This design was run with modified .lib files in place of the original ASAP7 PDK's. Gate delays, capacitances and power were changed (see the excerpt below), so these are not the results of the original ASAP7. The PDK's .lef, .gds and wire RC files are unchanged.

`config.mk`:
```
export PLATFORM = asap7
export DESIGN_NAME = mem_access_ctrl
export DESIGN_NICKNAME = d
export VERILOG_FILES = /design/src/rtl/mem_access_pkg.sv /design/src/rtl/mem_timeout_counter.sv /design/src/rtl/mem_access_ctrl.sv
export SDC_FILE = /design/constraint.sdc
export NUM_CORES = 1
export LEC_CHECK = 0
export ABC_AREA = 0
export BUFFER_PORTS_ARGS = -buffer_cell BUFx2_ASAP7_75t_R
export CAP_MARGIN = 20
export CORE_ASPECT_RATIO = 0.5
export CORE_UTILIZATION = 50
export CORNER = TC
export DETAILED_ROUTE_END_ITERATION = 8
export GPL_TIMING_DRIVEN = 1
export PLACE_DENSITY = 0.82
export SKIP_CTS_REPAIR_TIMING = 1
export SLEW_MARGIN = 15
export SYNTH_ARGS = -nofsm -noshare
export SYNTH_HDL_FRONTEND = slang
export SYNTH_SLANG_ARGS = --single-unit
export TC_NLDM_LIB_FILES = /design/modified/asap7sc7p5t_AO_RVT_TT_nldm_211120.lib /design/modified/asap7sc7p5t_INVBUF_RVT_TT_nldm_220122.lib /design/modified/asap7sc7p5t_OA_RVT_TT_nldm_211120.lib /design/modified/asap7sc7p5t_SIMPLE_RVT_TT_nldm_211120.lib /design/modified/asap7sc7p5t_SEQ_RVT_TT_nldm_220123.lib
```
`constraint.sdc`:
```
# times in ps, capacitances in fF
create_clock -name clk -period 227 [get_ports clk]
set_input_delay 68.1 -clock clk [delete_from_list [all_inputs] [get_ports clk]]
set_output_delay 68.1 -clock clk [all_outputs]
set_load 3 [all_outputs]
```
`src/rtl/mem_access_pkg.sv`:
```
// Shared types and constants for the MEM-stage data-memory access controller.
package mem_access_pkg;

  typedef enum logic [1:0] {
    IDLE = 2'd0,
    BUSY = 2'd1,
    DONE = 2'd2
  } state_e;

  localparam int unsigned MEM_RD_BIT = 1;
  localparam int unsigned MEM_WR_BIT = 0;

  localparam logic [31:0] TIMEOUT_DATA = 32'hDEADBEEF;

  function automatic logic is_access(input logic [1:0] mem);
    return mem[MEM_RD_BIT] | mem[MEM_WR_BIT];
  endfunction

endpackage

```
`src/rtl/mem_timeout_counter.sv`:
```
// Counts BUSY cycles and flags when the memory has gone TIMEOUT_CYCLES without ack.
// Only present when MEM_ACCESS_TIMEOUT_EN is defined.
`ifdef MEM_ACCESS_TIMEOUT_EN
module mem_timeout_counter #(
  parameter int unsigned TIMEOUT_CYCLES = 16
) (
  input  logic clk,
  input  logic rst_n,
  input  logic clear,
  input  logic busy,
  output logic expired_c
);

  localparam int unsigned CNT_W = $clog2(TIMEOUT_CYCLES + 1);

  logic [CNT_W-1:0] cnt;

  // cnt holds the index of the current BUSY cycle, starting at 0
  always_ff @(posedge clk or negedge rst_n) begin
    if (!rst_n) begin
      cnt <= '0;
    end else if (clear) begin
      cnt <= '0;
    end else if (busy && (cnt != CNT_W'(TIMEOUT_CYCLES))) begin
      cnt <= cnt + CNT_W'(1);
    end
  end

  assign expired_c = busy && (cnt == CNT_W'(TIMEOUT_CYCLES - 1));

endmodule
`endif

```
`src/rtl/mem_access_ctrl.sv`:
```
// MEM-stage req/ack bridge to a variable-latency data memory; stalls the pipe until done.
// Define MEM_ACCESS_TIMEOUT_EN to add a BUSY timeout abort and the mem_timeout pulse.
module mem_access_ctrl
  import mem_access_pkg::*;
#(
  parameter int unsigned ADDR_W = 32,
  parameter int unsigned DATA_W = 32
`ifdef MEM_ACCESS_TIMEOUT_EN
  , parameter int unsigned TIMEOUT_CYCLES = 16
`endif
) (
  input  logic              clk,
  input  logic              rst_n,
  input  logic [1:0]        MEM_M,
  input  logic [ADDR_W-1:0] ALUOut_M,
  input  logic [DATA_W-1:0] WriteData_M,
  output logic              StallM,
  output logic [DATA_W-1:0] ReadData_M,
  output logic              mem_req,
  output logic              mem_we,
  output logic [ADDR_W-1:0] mem_addr,
  output logic [DATA_W-1:0] mem_wdata,
  input  logic              mem_ack,
  input  logic [DATA_W-1:0] mem_rdata,
  output logic              misaligned
`ifdef MEM_ACCESS_TIMEOUT_EN
  , output logic            mem_timeout
`endif
);

  state_e            state, state_d;
  logic              req_d, we_d, mis_d;
  logic [ADDR_W-1:0] addr_d;
  logic [DATA_W-1:0] wdata_d, rdata_d;
  logic              access;

  assign access = is_access(MEM_M);

  // Gated by rst_n so the pipeline is released the moment reset asserts
  assign StallM = rst_n && (((state == IDLE) && access) || (state == BUSY));

`ifdef MEM_ACCESS_TIMEOUT_EN
  logic expired_c;
  logic tmo_d;

  mem_timeout_counter #(
    .TIMEOUT_CYCLES(TIMEOUT_CYCLES)
  ) u_timeout (
    .clk      (clk),
    .rst_n    (rst_n),
    .clear    (state != BUSY),
    .busy     (state == BUSY),
    .expired_c(expired_c)
  );
`endif

  // Next-state and next-output logic
  always_comb begin
    state_d = state;
    req_d   = mem_req;
    we_d    = mem_we;
    addr_d  = mem_addr;
    wdata_d = mem_wdata;
    rdata_d = ReadData_M;
    mis_d   = 1'b0;
`ifdef MEM_ACCESS_TIMEOUT_EN
    tmo_d   = 1'b0;
`endif
    case (state)
      IDLE: begin
        if (access) begin
          req_d   = 1'b1;
          we_d    = MEM_M[MEM_WR_BIT];
          addr_d  = {ALUOut_M[ADDR_W-1:2], 2'b00};
          wdata_d = WriteData_M;
          mis_d   = |ALUOut_M[1:0];
          state_d = BUSY;
        end
      end
      BUSY: begin
        if (mem_ack) begin
          req_d   = 1'b0;
          if (!mem_we) rdata_d = mem_rdata;
          state_d = DONE;
        end
`ifdef MEM_ACCESS_TIMEOUT_EN
        else if (expired_c) begin
          req_d   = 1'b0;
          if (!mem_we) rdata_d = DATA_W'(TIMEOUT_DATA);
          tmo_d   = 1'b1;
          state_d = DONE;
        end
`endif
      end
      DONE:    state_d = IDLE;
      default: state_d = IDLE;
    endcase
  end

  always_ff @(posedge clk or negedge rst_n) begin
    if (!rst_n) begin
      state      <= IDLE;
      mem_req    <= 1'b0;
      mem_we     <= 1'b0;
      mem_addr   <= '0;
      mem_wdata  <= '0;
      ReadData_M <= '0;
      misaligned <= 1'b0;
`ifdef MEM_ACCESS_TIMEOUT_EN
      mem_timeout <= 1'b0;
`endif
    end else begin
      state      <= state_d;
      mem_req    <= req_d;
      mem_we     <= we_d;
      mem_addr   <= addr_d;
      mem_wdata  <= wdata_d;
      ReadData_M <= rdata_d;
      misaligned <= mis_d;
`ifdef MEM_ACCESS_TIMEOUT_EN
      mem_timeout <= tmo_d;
`endif
    end
  end

endmodule

```
`asap7_excerpts/config.mk`:
```
# From asap7/config.mk (excerpt)
# A value set with ?= is a default, which the design's own settings replace.
export DONT_USE_CELLS          = *x1p*_ASAP7* *xp*_ASAP7*
export DONT_USE_CELLS          += SDF* ICG*
export PLACE_DENSITY ?= 0.60
export MIN_ROUTING_LAYER       ?= M2
export MIN_CLK_ROUTING_LAYER   ?= M4
export MAX_ROUTING_LAYER       ?= M7
```
`asap7_excerpts/tech.lef`:
```
# From asap7/lef/asap7_tech_1x_201209.lef (excerpt)
LAYER M2
  TYPE ROUTING ;
  DIRECTION HORIZONTAL ;
  WIDTH 0.018 ;
  PITCH 0.045 0.036 ;
END M2
LAYER M3
  TYPE ROUTING ;
  DIRECTION VERTICAL ;
  PITCH 0.036 ;
  WIDTH 0.018 ;
END M3
LAYER M4
  TYPE ROUTING ;
  DIRECTION HORIZONTAL ;
  PITCH 0.048 ;
  WIDTH 0.024 ;
END M4
LAYER M5
  TYPE ROUTING ;
  DIRECTION VERTICAL ;
  PITCH 0.048 ;
  WIDTH 0.024 ;
END M5
LAYER M6
  TYPE ROUTING ;
  DIRECTION HORIZONTAL ;
  PITCH 0.064 ;
  WIDTH 0.032 ;
END M6
LAYER M7
  TYPE ROUTING ;
  DIRECTION VERTICAL ;
  PITCH 0.064 ;
  WIDTH 0.032 ;
  TYPE ROUTING ;
  DIRECTION VERTICAL ;
END M7
# From asap7/lef/asap7sc7p5t_28_R_1x_220121a.lef (excerpt)
SITE asap7sc7p5t
  CLASS CORE ;
  SIZE 0.054 BY 0.270 ;
END asap7sc7p5t
```
`asap7_excerpts/setRC.tcl`:
```
# From asap7/setRC.tcl (excerpt)
# kohm/um and fF/um, for estimates until the routed wires are extracted.
set_layer_rc -layer M2 -resistance 4.62311E-02 -capacitance 1.84542E-01
set_layer_rc -layer M3 -resistance 3.63251E-02 -capacitance 1.53955E-01
set_layer_rc -layer M4 -resistance 2.03083E-02 -capacitance 1.89434E-01
set_layer_rc -layer M5 -resistance 1.93005E-02 -capacitance 1.71593E-01
set_layer_rc -layer M6 -resistance 1.18619E-02 -capacitance 1.76146E-01
set_layer_rc -layer M7 -resistance 1.25311E-02 -capacitance 1.47030E-01
set_wire_rc -signal -resistance 3.23151E-02 -capacitance 1.73323E-01
set_wire_rc -clock -resistance 5.13971E-02 -capacitance 1.44549E-01
```
`asap7_excerpts/modified/cells.lib`:
```
/* modified .lib: these are not the original PDK's values */
/* Excerpt of the modified library that the flow read. Cells: for some kinds of gate, the type with
   the most total area after synthesis of run 1. It also covers part of the worst setup path after
   synthesis of run 1. Delay tables are given for some arcs of that path, cut to the rows and
   columns near its slews and loads. Where several tables fit an arc's edges, the slowest sets its
   delay; tables that set no delay on this path are left out. The other tables are samples, cut to
   their first index points. Units and nominal conditions, the same in each file, are given once.
   Other cells, attributes and tables are omitted. */
/* /design/modified/asap7sc7p5t_AO_RVT_TT_nldm_211120.lib (modified) */
library (asap7sc7p5t_AO_RVT_TT_nldm_211120) {
  delay_model : table_lookup;
  capacitive_load_unit (1,ff);
  leakage_power_unit : "1pW";
  time_unit : "1ps";
  voltage_unit : "1V";
  input_threshold_pct_fall : 50;
  input_threshold_pct_rise : 50;
  nom_voltage : 0.7;
  output_threshold_pct_fall : 50;
  output_threshold_pct_rise : 50;
  slew_lower_threshold_pct_fall : 10;
  slew_lower_threshold_pct_rise : 10;
  slew_upper_threshold_pct_fall : 90;
  slew_upper_threshold_pct_rise : 90;
  lu_table_template (delay_template_7x7_x1) {
    variable_1 : input_net_transition;
    variable_2 : total_output_net_capacitance;
  }
  power_lut_template (power_template_7x7_x1) {
    variable_1 : input_transition_time;
    variable_2 : total_output_net_capacitance;
  }
  cell (AO21x1_ASAP7_75t_R) {
    area : 0.08748;
    leakage_power () {
      value : 156.52;
    }
    pin (Y) {
      direction : output;
      function : "(A1 * A2) + (B)";
      max_capacitance : 46.08;
      timing () {
        related_pin : "B";
        timing_sense : positive_unate;
        timing_type : combinational;
        when : "(!A1 * A2)";
        cell_rise (delay_template_7x7_x1) {
          index_1 ("10, 20, 40");
          index_2 ("0.72, 1.44");
          values ( \
            "13.9631, 16.7448", \
            "16.6347, 19.4248", \
            "20.3666, 23.201" \
          );
        }
      }
      internal_power () {
        related_pin : "B";
        when : "(!A1 * !A2)";
        rise_power (power_template_7x7_x1) {
          index_1 ("5, 10");
          index_2 ("0.72, 1.44, 2.88");
          values ( \
            "0.107136, 0.111434, 0.114952", \
            "0.102727, 0.106781, 0.110429" \
          );
        }
      }
    }
    pin (A1) {
      direction : input;
      capacitance : 0.606067;
      rise_capacitance : 0.606067;
      fall_capacitance : 0.596752;
    }
    pin (A2) {
      direction : input;
      capacitance : 0.621322;
      rise_capacitance : 0.621322;
      fall_capacitance : 0.620875;
    }
    pin (B) {
      direction : input;
      capacitance : 0.622103;
      rise_capacitance : 0.615316;
      fall_capacitance : 0.622103;
    }
  }
}
/* /design/modified/asap7sc7p5t_INVBUF_RVT_TT_nldm_220122.lib (modified) */
library (asap7sc7p5t_INVBUF_RVT_TT_nldm_211120) {
  lu_table_template (delay_template_7x7_x1) {
    variable_1 : input_net_transition;
    variable_2 : total_output_net_capacitance;
  }
  cell (BUFx12f_ASAP7_75t_R) {
    area : 0.26244;
    leakage_power () {
      value : 1137.78;
    }
    pin (Y) {
      direction : output;
      function : "A";
      max_capacitance : 368.64;
    }
    pin (A) {
      direction : input;
      capacitance : 2.41317;
      rise_capacitance : 2.41317;
      fall_capacitance : 2.41165;
    }
  }
  cell (BUFx3_ASAP7_75t_R) {
    area : 0.08748;
    pin (Y) {
      direction : output;
      function : "A";
      max_capacitance : 92.16;
      timing () {
        related_pin : "A";
        timing_sense : positive_unate;
        timing_type : combinational;
        cell_fall (delay_template_7x7_x1) {
          index_1 ("10, 20");
          index_2 ("5.76, 11.52, 23.04");
          values ( \
            "23.8371, 30.3763, 42.8197", \
            "27.4133, 33.7866, 46.2186" \
          );
        }
      }
    }
    pin (A) {
      direction : input;
      capacitance : 0.648478;
      rise_capacitance : 0.648478;
      fall_capacitance : 0.648453;
    }
  }
  cell (INVx1_ASAP7_75t_R) {
    area : 0.04374;
    leakage_power () {
      value : 135.571;
    }
    pin (Y) {
      direction : output;
      function : "!A";
      max_capacitance : 46.08;
      timing () {
        related_pin : "A";
        timing_sense : negative_unate;
        timing_type : combinational;
        cell_rise (delay_template_7x7_x1) {
          index_1 ("5, 10, 20");
          index_2 ("0.72, 1.44, 2.88");
          values ( \
            "6.21643, 8.85712, 14.018", \
            "7.82942, 10.4543, 15.5816", \
            "10.4339, 13.7417, 19.0481" \
          );
        }
      }
    }
    pin (A) {
      direction : input;
      capacitance : 0.731515;
      rise_capacitance : 0.731515;
      fall_capacitance : 0.731183;
    }
  }
}
/* /design/modified/asap7sc7p5t_OA_RVT_TT_nldm_211120.lib (modified) */
library (asap7sc7p5t_OA_RVT_TT_nldm_211120) {
  lu_table_template (delay_template_7x7_x1) {
    variable_1 : input_net_transition;
    variable_2 : total_output_net_capacitance;
  }
  cell (OA211x2_ASAP7_75t_R) {
    area : 0.11664;
    pin (Y) {
      direction : output;
      function : "(A1 * B * C) + (A2 * B * C)";
      max_capacitance : 92.16;
      timing () {
        related_pin : "B";
        timing_sense : positive_unate;
        timing_type : combinational;
        when : "(A1 * A2 * C)";
        cell_fall (delay_template_7x7_x1) {
          index_1 ("20, 40, 80, 160");
          index_2 ("1.44, 2.88");
          values ( \
            "38.9317, 42.8342", \
            "46.296, 50.1469", \
            "59.8079, 63.7656", \
            "80.3907, 84.8809" \
          );
        }
      }
    }
    pin (A1) {
      direction : input;
      capacitance : 0.600353;
      rise_capacitance : 0.594241;
      fall_capacitance : 0.600353;
    }
    pin (A2) {
      direction : input;
      capacitance : 0.635797;
      rise_capacitance : 0.635481;
      fall_capacitance : 0.635797;
    }
    pin (B) {
      direction : input;
      capacitance : 0.484389;
      rise_capacitance : 0.484389;
      fall_capacitance : 0.476685;
    }
    pin (C) {
      direction : input;
      capacitance : 0.497478;
      rise_capacitance : 0.497478;
      fall_capacitance : 0.486903;
    }
  }
  cell (OA21x2_ASAP7_75t_R) {
    area : 0.10206;
    leakage_power () {
      value : 300.519;
    }
    pin (Y) {
      direction : output;
      function : "(A1 * B) + (A2 * B)";
      max_capacitance : 92.16;
    }
    pin (A1) {
      direction : input;
      capacitance : 0.682261;
      rise_capacitance : 0.672988;
      fall_capacitance : 0.682261;
    }
    pin (A2) {
      direction : input;
      capacitance : 0.719416;
      rise_capacitance : 0.718227;
      fall_capacitance : 0.719416;
    }
    pin (B) {
      direction : input;
      capacitance : 0.704364;
      rise_capacitance : 0.704364;
      fall_capacitance : 0.695087;
    }
  }
}
/* /design/modified/asap7sc7p5t_SIMPLE_RVT_TT_nldm_211120.lib (modified) */
library (asap7sc7p5t_SIMPLE_RVT_TT_nldm_211120) {
  lu_table_template (delay_template_7x7_x1) {
    variable_1 : input_net_transition;
    variable_2 : total_output_net_capacitance;
  }
  power_lut_template (power_template_7x7_x1) {
    variable_1 : input_transition_time;
    variable_2 : total_output_net_capacitance;
  }
  cell (AND4x1_ASAP7_75t_R) {
    area : 0.10206;
    leakage_power () {
      value : 177.807;
    }
    pin (Y) {
      direction : output;
      function : "(A * B * C * D)";
      max_capacitance : 46.08;
      timing () {
        related_pin : "A";
        timing_sense : positive_unate;
        timing_type : combinational;
        cell_rise (delay_template_7x7_x1) {
          index_1 ("5, 10");
          index_2 ("0.72, 1.44, 2.88");
          values ( \
            "17.6989, 20.471, 25.1622", \
            "18.4574, 21.2533, 25.9099" \
          );
        }
      }
    }
    pin (A) {
      direction : input;
      capacitance : 0.59462;
      rise_capacitance : 0.593463;
      fall_capacitance : 0.59462;
    }
    pin (B) {
      direction : input;
      capacitance : 0.552521;
      rise_capacitance : 0.552521;
      fall_capacitance : 0.541169;
    }
    pin (C) {
      direction : input;
      capacitance : 0.549304;
      rise_capacitance : 0.549304;
      fall_capacitance : 0.53609;
    }
    pin (D) {
      direction : input;
      capacitance : 0.567779;
      rise_capacitance : 0.567779;
      fall_capacitance : 0.554802;
    }
  }
  cell (NAND2x1_ASAP7_75t_R) {
    area : 0.08748;
    leakage_power () {
      value : 183.383;
    }
    pin (Y) {
      direction : output;
      function : "(!A) + (!B)";
      max_capacitance : 46.08;
      timing () {
        related_pin : "A";
        timing_sense : negative_unate;
        timing_type : combinational;
        cell_rise (delay_template_7x7_x1) {
          index_1 ("5, 10");
          index_2 ("0.72, 1.44");
          values ( \
            "7.26397, 9.33891", \
            "8.46475, 10.6078" \
          );
        }
      }
    }
    pin (A) {
      direction : input;
      capacitance : 1.03969;
      rise_capacitance : 1.03969;
      fall_capacitance : 1.00167;
    }
    pin (B) {
      direction : input;
      capacitance : 1.03985;
      rise_capacitance : 1.03829;
      fall_capacitance : 1.03985;
    }
  }
  cell (NOR2x1_ASAP7_75t_R) {
    area : 0.08748;
    leakage_power () {
      value : 173.153;
    }
    pin (Y) {
      direction : output;
      function : "(!A * !B)";
      max_capacitance : 46.08;
      timing () {
        related_pin : "B";
        timing_sense : negative_unate;
        timing_type : combinational;
        cell_rise (delay_template_7x7_x1) {
          index_1 ("20, 40");
          index_2 ("0.72, 1.44");
          values ( \
            "8.96287, 11.5524", \
            "11.4432, 14.9021" \
          );
        }
      }
      internal_power () {
        related_pin : "B";
        rise_power (power_template_7x7_x1) {
          index_1 ("5, 10");
          index_2 ("0.72, 1.44");
          values ( \
            "0.433354, 0.441847", \
            "0.419615, 0.432683" \
          );
        }
      }
    }
    pin (A) {
      direction : input;
      capacitance : 1.00136;
      rise_capacitance : 0.963743;
      fall_capacitance : 1.00136;
    }
    pin (B) {
      direction : input;
      capacitance : 1.01718;
      rise_capacitance : 1.01718;
      fall_capacitance : 1.01471;
    }
  }
  cell (OR3x1_ASAP7_75t_R) {
    area : 0.08748;
    leakage_power () {
      value : 257.833;
    }
    pin (Y) {
      direction : output;
      function : "(A) + (B) + (C)";
      max_capacitance : 46.08;
      timing () {
        related_pin : "A";
        timing_sense : positive_unate;
        timing_type : combinational;
        cell_rise (delay_template_7x7_x1) {
          index_1 ("5, 10, 20");
          index_2 ("0.72, 1.44");
          values ( \
            "10.9099, 13.4193", \
            "12.2839, 14.7886", \
            "14.6414, 17.1522" \
          );
        }
      }
    }
    pin (A) {
      direction : input;
      capacitance : 0.757132;
      rise_capacitance : 0.757132;
      fall_capacitance : 0.754447;
    }
    pin (B) {
      direction : input;
      capacitance : 0.707919;
      rise_capacitance : 0.693431;
      fall_capacitance : 0.707919;
    }
    pin (C) {
      direction : input;
      capacitance : 0.708285;
      rise_capacitance : 0.692445;
      fall_capacitance : 0.708285;
    }
  }
  cell (TIEHIx1_ASAP7_75t_R) {
    area : 0.04374;
    leakage_power () {
      value : 2.00795;
    }
    pin (H) {
      direction : output;
      function : "1";
    }
  }
}
/* /design/modified/asap7sc7p5t_SEQ_RVT_TT_nldm_220123.lib (modified) */
library (asap7sc7p5t_SEQ_RVT_TT_nldm_220123) {
  lu_table_template (delay_template_7x7) {
    variable_1 : input_net_transition;
    variable_2 : total_output_net_capacitance;
  }
  power_lut_template (passive_power_template_7x1) {
    variable_1 : input_transition_time;
  }
  cell (DFFASRHQNx1_ASAP7_75t_R) {
    area : 0.37908;
    leakage_power () {
      value : 406.863;
    }
    pin (QN) {
      direction : output;
      function : "IQN";
      max_capacitance : 46.08;
      timing () {
        related_pin : "CLK";
        timing_sense : non_unate;
        timing_type : rising_edge;
        cell_fall (delay_template_7x7) {
          index_1 ("5, 10, 20");
          index_2 ("2.88, 5.76");
          values ( \
            "58.478, 70.1614", \
            "59.9825, 71.6658", \
            "62.9064, 74.5918" \
          );
        }
      }
    }
    pin (CLK) {
      direction : input;
      capacitance : 0.569366;
      rise_capacitance : 0.569366;
      fall_capacitance : 0.567148;
      internal_power () {
        when : "(!D * !RESETN * !SETN * !QN)";
        rise_power (passive_power_template_7x1) {
          index_1 ("5, 10");
          values ( \
            "0.339108, 0.335417" \
          );
        }
      }
    }
    pin (D) {
      direction : input;
      capacitance : 0.690865;
      rise_capacitance : 0.690865;
      fall_capacitance : 0.687269;
    }
    pin (RESETN) {
      direction : input;
      capacitance : 0.909942;
      rise_capacitance : 0.909942;
      fall_capacitance : 0.906909;
    }
    pin (SETN) {
      direction : input;
      capacitance : 1.32772;
      rise_capacitance : 1.32501;
      fall_capacitance : 1.32772;
    }
    ff (IQN,IQNN) {
      clear : "!SETN";
      clocked_on : "CLK";
      next_state : "!D";
      preset : "!RESETN";
    }
  }
}
```
# results with the modified .lib
Word-level counts from Yosys, hierarchy flattened
Index checks and enable logic that the tools add are counted.

operators by class
  equal/unequal tests = 3
  bitwise logic cells = 2
  reduce and logical (&&, ||, !) cells = 10
  multiplexer cells = 8

operators with widths
  operator            number
  $reduce_and 3->1    2
  $mux 1              4
  $mux 2              2
  $ne 2x2->1 const B  2
  $pmux 2 s2          1
  $reduce_and 2->1    2
  $eq 2x1->1 const B  1
  $logic_and 1x1->1   2
  $logic_not 2->1     1
  $pmux 1 s2          1
  $reduce_bool 2->1   1
  $reduce_or 2->1     1
  $logic_or 1x1->1    1
  $not 1->1           1
  $or 1x1->1          1

storage, ports and cells
  logic and storage cells = 30
  output and inout port bits = 100
  register bits = 99

Logic depth before layout (Yosys ltp)
Gate-level depths: netlist of run 1.

  depth in word-level cells = 4
  gate-level depth with buffers = 5

Worst setup path after synthesis of run 1
Ideal clock, no wire load.

  path type = reg2reg
  start = register state[1]
  end = register mem_wdata[22]
  setup time = 16.7 ps
  clock period less this slack = 203.7 ps
  cell stages (with the launch flop) = 6
  arrival time = 187.0 ps
  data required time = 210.3 ps
  slack = 23.3 ps
  path through = DFFASRHQNx1 -> OA211x2 -> BUFx6f -> BUFx3 -> NOR2x1 -> AO21x1

on the way
  longest elaborated chain between the ends = 2

ends and longest elaborated chain
  element                     RTL line                RTL
  from (decl)                 mem_access_ctrl.sv:31   state_e state, state_d;
  from (signal assigned)      mem_access_ctrl.sv:113  state <= state_d;
  $logic_not 2->1             mem_access_ctrl.sv:69   case (state)
  $reduce_and 2->1 (no line)  n/a
  to (signal assigned)        mem_access_ctrl.sv:117  mem_wdata <= wdata_d;
  to (decl)                   mem_access_ctrl.sv:22   output logic [DATA_W-1:0] mem_wdata,

No other way between the ends.
A chain may end at the register's enable or synchronous reset.

Worst setup path in the final report of run 1
  start = register state[0]
  end = output port StallM

on the way
  longest elaborated chain between the ends = 4
  elaborated cells between the ends (all ways) = 5
  those cells by class = eq/ne: 1; reduce/logical: 4

ends and longest elaborated chain
  element                RTL line               RTL
  $logic_not 2->1        mem_access_ctrl.sv:40  assign StallM = rst_n && (((state == IDLE) && access) || (state == BUSY));
  $logic_and 1x1->1      mem_access_ctrl.sv:40
  $logic_or 1x1->1 (*)   mem_access_ctrl.sv:40
  $logic_and 1x1->1 (*)  mem_access_ctrl.sv:40
  to (decl)              mem_access_ctrl.sv:17  output logic StallM,

Every way passes the cells marked *; elsewhere a longest branch is shown, timed or not.

Use of the excerpt's cells after synthesis of run 1
instances and area
  library cell     number  total area (sq um)
  DFFASRHQNx1      99      37.529
  AO21x1           94      8.223
  NOR2x1           62      5.424
  INVx1            101     4.418
  AND4x1           32      3.266
  BUFx12f          6       1.575
  BUFx3            6       0.525
  OA21x2           3       0.306
  OA211x2          2       0.233
  OR3x1            2       0.175
  NAND2x1          1       0.087
  TIEHIx1          1       0.044
  other types (7)  23      1.866
  all cells        432     63.671

Worst setup path after synthesis of run 1, arc by arc
Ideal clock, no wire load.

start of the path
  path type = reg2reg
  clock arrival at the launching flip-flop = 0.0 ps

arcs
  library cell  pins     edges       input slew (ps)  fanout  load (fF)  cell delay (ps)
  DFFASRHQNx1   CLK->QN  rise->fall  0.0              8       4.86       65.0
  OA211x2       B->Y     fall->fall  44.1             1       1.24       47.1
  BUFx6f        A->Y     fall->fall  14.5             8       6.85       21.8
  BUFx3         A->Y     fall->fall  12.3             10      10.15      29.6
  NOR2x1        B->Y     fall->rise  26.5             1       0.62       9.3
  AO21x1        B->Y     rise->rise  11.0             1       0.69       14.1

at the end point
  arrival time = 187.0 ps
  data required time = 210.3 ps
  slack = 23.3 ps

# results with the modified .lib
==> impl_metrics.tcl, run 1 <==
set metrics [dict create \
    synth.avg_cell_area_um2 0.147 \
    max_slew.worst_pin.slew_ps 173 \
    maxSlewHeadroom 0.460 \
    syn_to_final_growth_pct 44.9 \
    dpl_cell_area_um2 82.4 \
    setup.worst_path.end_class "output port" \
    yosysTopAreaCell "DFFASRHQNx1" \
    worstPathCellList "INVx1, OR3x1, AND3x1, BUFx3" \
    synth_top_area_share 0.589 \
    post-place-ws_ps 2.93 \
    critPathKind "register to output port" \
    cts_root_buf "BUFx4" \
    io_pins 201 \
    fin_area_um2 92.2 \
    violations "negative setup slack" \
    tritoncts "built" \
    yosysUniqueCellTypes 19 \
    cap_violations 0 \
    grt_max_degree 100 \
    async_flop_share 1.00 \
    vdd_drop_max_uv 15400 \
    dp_hpwl_um 1030 \
    finish.utilization 0.740 \
    finalClockSkew_ps 4.73 \
    diodes 0 \
    via_count 5094 \
    required_ps 159 \
    dieArea_um2 179 \
    portBuffers 198 \
    wl_m3_um 719 \
    route.detailed.drc 0 \
    hold_depth 2 \
    max_stage_delay_ps 61 \
    min_period_ps 269 \
    drt_iter0_drc 169 \
    worstSetupStartpointType "register" \
    r2r_cells 5 \
    critPathMaxFanout 3 \
    syn_inst 432 \
    r2r-start "state[0]" \
    place_congestion 0.541 \
    wl_m2_um 454 \
    grt_use_total 0.0923 \
    ys_top_cells_by_area "DFFASRHQNx1 (59%), AO21x1 (13%), NOR2x1 (8.5%)" \
    dp_cells 769 \
    synth_area_um2 63.7 \
    start_util 0.510 \
    rows 29 \
    ys.flop_type "DFFASRHQNx1" \
    status "finished, violations left" \
    cts.clk_slew.worst_paths_ps 34 \
    reg2reg_setup_slack_ps -5 \
    cpLargestDelayFamily "flip-flops" \
    nets 894 \
    min-delay-path-class "input pin to register" \
    route.m4.wl_um 152 \
    drive_above_1_share 0.381 \
    synth_compound_area_frac 0.141 \
    grt_pass1_wl_um 2120 \
    powerDensity_mw_per_mm2 38700 \
    synthXorXnorAreaFrac 0 \
    max_clock_freq_ghz 3.72 \
    synth_warnings 1 \
    fp.dieH_um 9.98 \
    drv_slew 0 \
    path_buf_inv 2 \
    hold_viol_final 0 \
    hp-start "ALUOut_M[25]" \
    yosysSeqAreaShare 0.589 \
    synthAdderAreaFrac 0 \
    fin_crit_sh 1.19 \
    grt_pass1_vias 4574 \
    yosys-top-cells-count "INVx1 (101), DFFASRHQNx1 (99), AO21x1 (94)" \
    rsz0062_at_grt "yes" \
    ys_ff_latch 99 \
    dr.pass1.iters 3 \
    crit_arrival_ps 201 \
    cp_slowest_cell "DFFASRHQNx1" \
    worst_slack_ps -42.1 \
    wl_per_cell_um 1.72 \
    clk_latency_ps 67 \
    drt-total-wl_um 1470 \
    cellLeakagePower_nw 97.4 \
    ant_nets 0 \
    core_um2 125 \
    synth.most_common_cell "INVx1" \
    numCtsBuffers 9 \
    grt-ovfl-total 0 \
    routed_via_density 5.95 \
    dieWidth_um 18.0 \
    holdPathEnd "mem_addr[25]" \
    cts_max_level 3 \
    setup_violations 47 \
    clock_path_buffers 2 \
    synth_comb_area_leader "simple AND/OR/NAND/NOR gates" \
    stdcell_count 856 \
    r2r_end "mem_addr[29]" \
    yosys.area_share.simple 0.146 \
    cts.sink_count 99 \
]
flip-flops by register name, indices dropped and copies added, names as in the netlist:
name,cells
mem_req,1
misaligned,1
mem_wdata,32
mem_we,1
mem_addr,30
state,2
ReadData_M,32
how the worst max path moves through the flow:
| stage | from | endpoint | slack (ps) | cells after the start |
|---|---|---|---|---|
| after global routing | state[0] | StallM | -53 | 4 |
| after CTS | state[0] | StallM | -52 | 4 |
| final | state[0] | StallM | -42 | 4 |
| after detailed placement | MEM_M[0] | mem_addr[30] | 3 | 5 |
| after floorplan | state[1] | mem_wdata[22] | 23 | 5 |
| after global placement | MEM_M[0] | mem_addr[28] | 5 | 5 |
cell type report:
class,instances,area [µm²]
multi-input cells,202,18.4
inverters,101,4.43
flip-flops and latches,99,37.5
clock inverters,5,0.714
well taps,58,1.69
clock buffers,11,1.39
fillers,641,32.5
repair buffers,279,23.7
tie cells,101,4.42
kinds of logic after synthesis:
| kind of cell | Yosys count |
|---|---|
| DFF | 99 |
| AOI/OAI and AO/OA | 101 |
| and+or+nand+nor | 101 |
| other | 2 |
| buffers and inverters | 129 |
metrics by stage:
stage / setup TNS [ps] / hold slack (ps) / power, mW
finish: -113 / 14.8 / 3.57
global placement: 0 / 52.2 / 2.67
detailed placement: 0 / 52.5 / 2.69
global route: -903 / 9.95 / 3.67
CTS: -509 / 14.6 / 3.07
floorplan: 0 / 49.7 / 2.24
metal layers:
metal / vias up / share of wire / GRT usage
M1: 1962 / - / -
M2: 2614 / 0.31 / 0.183
M3: 368 / 0.49 / 0.175
M4: 150 / 0.10 / 0.0408
M5: 0 / 0.097 / 0.0613
M6: 0 / 0 / 0
M7: - / 0 / 0
layout by cell type (no fill, tap or decap):
cell type	n
BUFx3	174
INVx1	100
DFFASRHQNx1	99
TIEHIx1	99
BUFx2	99
AO21x1	94
NOR2x1	61
AND4x1	32
BUFx4	9
BUFx6f	4
OA21x2	3
INVx2	2
OR3x1	2
AND3x1	2
OA211x2	2
AND2x2	2
TIELOx1	2
INVx6	2
BUFx10	2
NAND2x1	1
AOI21x1	1
NOR2x2	1
AO32x1	1
INVx5	1
CKINVDCx5p33	1
BUFx16f	1
BUFx24	1
report_power, final:
group	switching [mW]	internal [mW]
clock	0.213	0.182
combinational	0.798	1.16
sequential	0.138	1.08
total	1.15	2.42
(Power assumes the default switching activity.)
==> run 2: changes to the inputs <==
--- a/config.mk
+++ b/config.mk
@@ -14,6 +14,7 @@
 export DETAILED_ROUTE_END_ITERATION = 8
 export GPL_TIMING_DRIVEN = 1
 export PLACE_DENSITY = 0.82
+export RECOVER_POWER = 100
 export SKIP_CTS_REPAIR_TIMING = 1
 export SLEW_MARGIN = 15
 export SYNTH_ARGS = -nofsm -noshare
# results with the modified .lib
==> run 2 against run 1 <==
The run ends with max-capacitance violations, max-slew violations, negative setup slack unresolved; via count about the same; sequential power about the same; register-to-register slack about the same; hold slack about the same; largest power group unchanged.
==> impl_metrics.tcl, run 2 (synthesized netlist as in run 1, its figures left out) <==
set metrics [dict create \
    route.detailed.drc 0 \
    syn_to_final_growth_pct 44.6 \
    route.m4.wl_um 154 \
    wl_per_cell_um 1.72 \
    min_period_ps 269 \
    layout_commonest_cell "BUFx3" \
    clk_latency_ps 67 \
    cts.clk_slew.worst_paths_ps 34 \
    wl_m2_um 451 \
    violations "max-capacitance violations, max-slew violations, negative setup slack" \
    tritoncts "built" \
    cts_root_buf "BUFx4" \
    rows 29 \
    final_cell_mix "BUFx3 (172), BUFx2 (102), INVx1 (100)" \
    hold_viol_final 0 \
    max_slew.worst_pin.slew_ps 362 \
    dp_cells 769 \
    critPathKind "register to output port" \
    drt-total-wl_um 1470 \
    p_total_mw 3.57 \
    worst_slack_ps -42.1 \
    grt_max_degree 100 \
    diodes 0 \
    core_um2 125 \
    critPathMaxFanout 3 \
    fin_crit_sh 1.19 \
    seqCellArea_um2 37.5 \
    cap_violations 1 \
    ant_nets 0 \
    worstPathCellList "INVx1, OR3x1, AND3x1, BUFx3" \
    max_stage_delay_ps 61 \
    r2r-start "state[0]" \
    min-delay-path-class "input pin to register" \
    dp_hpwl_um 1030 \
    dieWidth_um 18.0 \
    rsz0062_at_grt "yes" \
    nets 894 \
    grt_use_total 0.0923 \
    dr.pass1.iters 3 \
    fp.dieH_um 9.98 \
    status "finished, violations left" \
    drt_iter0_drc 178 \
    portBuffers 198 \
    cts_max_level 3 \
    routed_via_density 5.95 \
    hp-start "ALUOut_M[25]" \
    clock_path_buffers 2 \
    io_pins 201 \
    setup.worst_path.end_class "output port" \
    setup_violations 47 \
    grt_pass1_wl_um 2120 \
    multiInputGateArea_um2 18.4 \
    via_count 5092 \
    drive_above_1_share 0.381 \
    path_buf_inv 2 \
    cts.sink_count 99 \
    max_clock_freq_ghz 3.72 \
    cpLargestDelayFamily "flip-flops" \
    post-place-ws_ps 2.93 \
    dieArea_um2 179 \
    cp_slowest_cell "DFFASRHQNx1" \
    required_ps 159 \
    cellLeakagePower_nw 97.0 \
    crit_arrival_ps 201 \
    grt-ovfl-total 0 \
    fill_cells 644 \
    reg_top3 "ReadData_M: 32 flops, mem_wdata: 32 flops, mem_addr: 30 flops" \
    vdd_drop_max_uv 15400 \
    grt_pass1_vias 4574 \
    finish.utilization 0.738 \
    place_congestion 0.541 \
    finalClockSkew_ps 4.65 \
    stdcell_count 856 \
    worstSetupStartpointType "register" \
    maxSlewHeadroom -0.132 \
    wl_m3_um 720 \
    drv_slew 100 \
    numCtsBuffers 9 \
    powerDensity_mw_per_mm2 38800 \
    start_util 0.510 \
    crit_path_start "state[0]" \
]
## run 2: cell count changes in the layout (fill, tap and decap cells not counted)
cell    previous run  this run
BUFx10             2         1
BUFx2             99       102
BUFx3            174       172
## run 2: worst register-to-register path, delay by kind of cell (launching register included)
family	cells	stage delay [ps]
AOI/OAI and AO/OA	2	61
DFF	1	63
buffers and inverters	2	62
and+or+nand+nor	1	31
## run 2: final timing paths
path / end / slack, ps / depth (start not counted)
worst max-delay path: StallM / -42 / 4
worst min-delay path: mem_addr[25] / 15 / 2
worst max register to register: mem_addr[29] / -4 / 5
worst min register to register: ReadData_M[26] / 61 / 2
max in group asynchronous: ReadData_M[1] / 48 / 2
min in group asynchronous: mem_wdata[4] / 91 / 2
## run 2: through the flow
| step | cell area [µm²] | hold WS [ps] | setup TNS [ps] |
|---|---|---|---|
| after floorplan | 68.0 | 49.7 | 0 |
| after global placement | 82.4 | 52.2 | 0 |
| after detailed placement | 82.4 | 52.5 | 0 |
| after CTS | 84.5 | 14.6 | -509 |
| after global routing | 92.1 | 9.95 | -945 |
| final | 92.1 | 14.8 | -111 |
## run 2: final cells by class
cell class | instances | area share
repair buffers | 279 | 0.256
clock inverters | 5 | 0.00776
well taps | 58 | 0.0184
multi-input cells | 202 | 0.199
clock buffers | 11 | 0.0150
tie cells | 101 | 0.0480
inverters | 101 | 0.0481
flip-flops and latches | 99 | 0.408
## run 2: metal layers
metal / GRT usage / vias to the layer above / part of all wire
M7: 0 / - / 0
M1: - / 1962 / -
M2: 0.183 / 2611 / 0.31
M4: 0.0408 / 150 / 0.10
M5: 0.0613 / 0 / 0.097
M3: 0.175 / 369 / 0.49
M6: 0 / 0 / 0
## run 2: power breakdown
group          switching, mW  total [mW]  leakage, nW  internal [mW]
Combinational          0.798        1.96         69.0           1.16
Clock                  0.213       0.395         4.15          0.182
Sequential             0.138        1.22         23.8           1.08
Total                   1.15        3.57         97.0           2.42
==> run 3: changes to the inputs <==
--- a/config.mk
+++ b/config.mk
@@ -7,10 +7,9 @@
 export LEC_CHECK = 0
 export ABC_AREA = 0
 export BUFFER_PORTS_ARGS = -buffer_cell BUFx2_ASAP7_75t_R
-export CAP_MARGIN = 20
-export CORE_ASPECT_RATIO = 0.5
 export CORE_UTILIZATION = 50
 export CORNER = TC
+export CTS_CLUSTER_SIZE = 24
 export DETAILED_ROUTE_END_ITERATION = 8
 export GPL_TIMING_DRIVEN = 1
 export PLACE_DENSITY = 0.82
# results with the modified .lib
==> run 3 against run 2 <==
The flow still finishes with violations (max-capacitance violations, max-slew violations, negative setup slack); setup slack improved by 2.7 ps; first-iteration DRC count fell by 48%; clock skew fell by 0.16 ps; count of clock-buffer cells in the layout rose by 2; register-to-register slack improved by 7 ps; combinational power fell by 2%; wire length rose by 1.5%; cell count rose by 2.5%; total power fell by 2.2%; critical endpoint unchanged; largest power group unchanged.
==> impl_metrics.tcl, run 3 (synthesized netlist as in run 1, its figures left out) <==
set metrics [dict create \
    status "finished, violations left" \
    violations "max-capacitance violations, max-slew violations, negative setup slack" \
    p_switching_mw 1.12 \
    drt-total-wl_um 1490 \
    dp_hpwl_um 1060 \
    fp.dieH_um 13.3 \
    max_clock_freq_ghz 3.75 \
    worst_slack_ps -39.4 \
    wl_m2_um 466 \
    setup_violations 4 \
    critPathMaxFanout 3 \
    hold_viol_final 0 \
    finalClockSkew_ps 4.49 \
    final_cell_mix "BUFx3 (173), BUFx2 (103), INVx1 (101)" \
    reg_top3 "ReadData_M: 32 flops, mem_wdata: 32 flops, mem_addr: 30 flops" \
    drt_iter0_drc 93 \
    portBuffers 198 \
    finish.utilization 0.735 \
    r2r-start "state[0]" \
    clk_latency_ps 64 \
    cpLargestDelayFamily "flip-flops" \
    vdd_drop_max_uv 26700 \
    drive_above_1_share 0.376 \
    io_pins 201 \
    r2r_cells 4 \
    p_seq_frac 0.348 \
    worstSetupStartpointType "register" \
    grt_use_total 0.0934 \
    grt_pass1_vias 4545 \
    cts_root_buf "BUFx4" \
    crit_arrival_ps 198 \
    cts.sink_count 99 \
    nets 892 \
    required_ps 159 \
    multiInputGateArea_um2 18.3 \
    fill_cells 594 \
    cts.clk_slew.worst_paths_ps 31 \
    route.detailed.drc 0 \
    internal-power_mw 2.38 \
    rows 41 \
    cp_num_cells 4 \
    grt_max_degree 100 \
    dr.pass1.iters 3 \
    crit_end "StallM" \
    post-place-ws_ps 3.34 \
    max_stage_delay_ps 61 \
    clock_path_buffers 2 \
    rsz0062_at_grt "yes" \
    critPathKind "register to output port" \
    min_period_ps 266 \
    numCtsBuffers 9 \
    crit_path_start "state[0]" \
    worstPathCellList "INVx1, OR3x1, AND3x1, BUFx3" \
    combPwrFrac 0.551 \
    core_um2 124 \
    wl_per_cell_um 1.70 \
    powerDensity_mw_per_mm2 38200 \
    tritoncts "built" \
    layout_commonest_cell "BUFx3" \
    max_slew.worst_pin.slew_ps 352 \
    ant_nets 0 \
    cellLeakagePower_nw 93.2 \
    drv_slew 100 \
    start_util 0.512 \
    place_congestion 0.563 \
    syn_to_final_growth_pct 43.5 \
    maxSlewHeadroom -0.0987 \
    cts_max_level 3 \
    grt_pass1_wl_um 2170 \
    r2r_end "mem_addr[16]" \
    diodes 0 \
    clkPwrFrac 0.102 \
    reg2reg_setup_slack_ps 2 \
    grt-ovfl-total 0 \
    fin_crit_sh 1.17 \
    routed_via_density 5.88 \
    cp_slowest_cell "DFFASRHQNx1" \
    via_count 5154 \
    dieArea_um2 176 \
    finalSetupTns_ps -48.3 \
    min-delay-path-class "input pin to register" \
    setup.worst_path.end_class "output port" \
    wl_m3_um 708 \
    dieWidth_um 13.3 \
    cap_violations 1 \
    seqCellArea_um2 37.5 \
    route.m4.wl_um 221 \
    netSwitchingFraction 0.320 \
    path_buf_inv 2 \
]
-- run 3: per-stage QoR --
| stage | power, mW | hold WS [ps] | std cells | instance area [µm²] |
|---|---|---|---|---|
| finish | 3.49 | 18.6 | 877 | 91.4 |
| global route | 3.59 | 14.3 | 877 | 91.4 |
| CTS | 3.03 | 17.7 | 810 | 84.7 |
| detailed placement | 2.69 | 52.7 | 795 | 83.1 |
| global placement | 2.67 | 51.5 | 795 | 83.1 |
| floorplan | 2.24 | 49.7 | 531 | 68.0 |
-- run 3: worst min path at each step --
| stage | startpoint | depth (start not counted) | endpoint |
|---|---|---|---|
| global placement | ReadData_M[5] | 1 | ReadData_M[5] |
| finish | WriteData_M[11] | 2 | mem_wdata[11] |
| floorplan | rst_n | 0 | ReadData_M[0] |
| CTS | WriteData_M[11] | 2 | mem_wdata[11] |
| detailed placement | ReadData_M[5] | 1 | ReadData_M[5] |
| global route | WriteData_M[11] | 2 | mem_wdata[11] |
-- run 3: routing by layer --
metal	share of wire	up-vias	global-route usage
M1	-	1957	-
M2	0.31	2645	0.203
M3	0.47	439	0.173
M4	0.15	113	0.0465
M5	0.064	0	0.0450
M6	0	0	0
M7	0	-	0
-- run 3: power by group through the flow --
stage / Combinational [mW] / Clock [mW] / Sequential (mW)
2_1_floorplan: 0.996 / 0 / 1.24
3_3_place_gp: 1.42 / 0 / 1.25
3_5_place_dp: 1.43 / 0 / 1.26
4_1_cts: 1.44 / 0.357 / 1.24
5_1_grt: 1.99 / 0.373 / 1.23
6_report: 1.92 / 0.355 / 1.21
-- run 3: layout make-up --
class	count	area share
tie	101	0.0483
tap	82	0.0262
clock inverter	2	0.00128
inverter	101	0.0483
sequential	99	0.411
timing repair buffer	277	0.249
clock buffer	13	0.0160
multi-input combinational	202	0.200
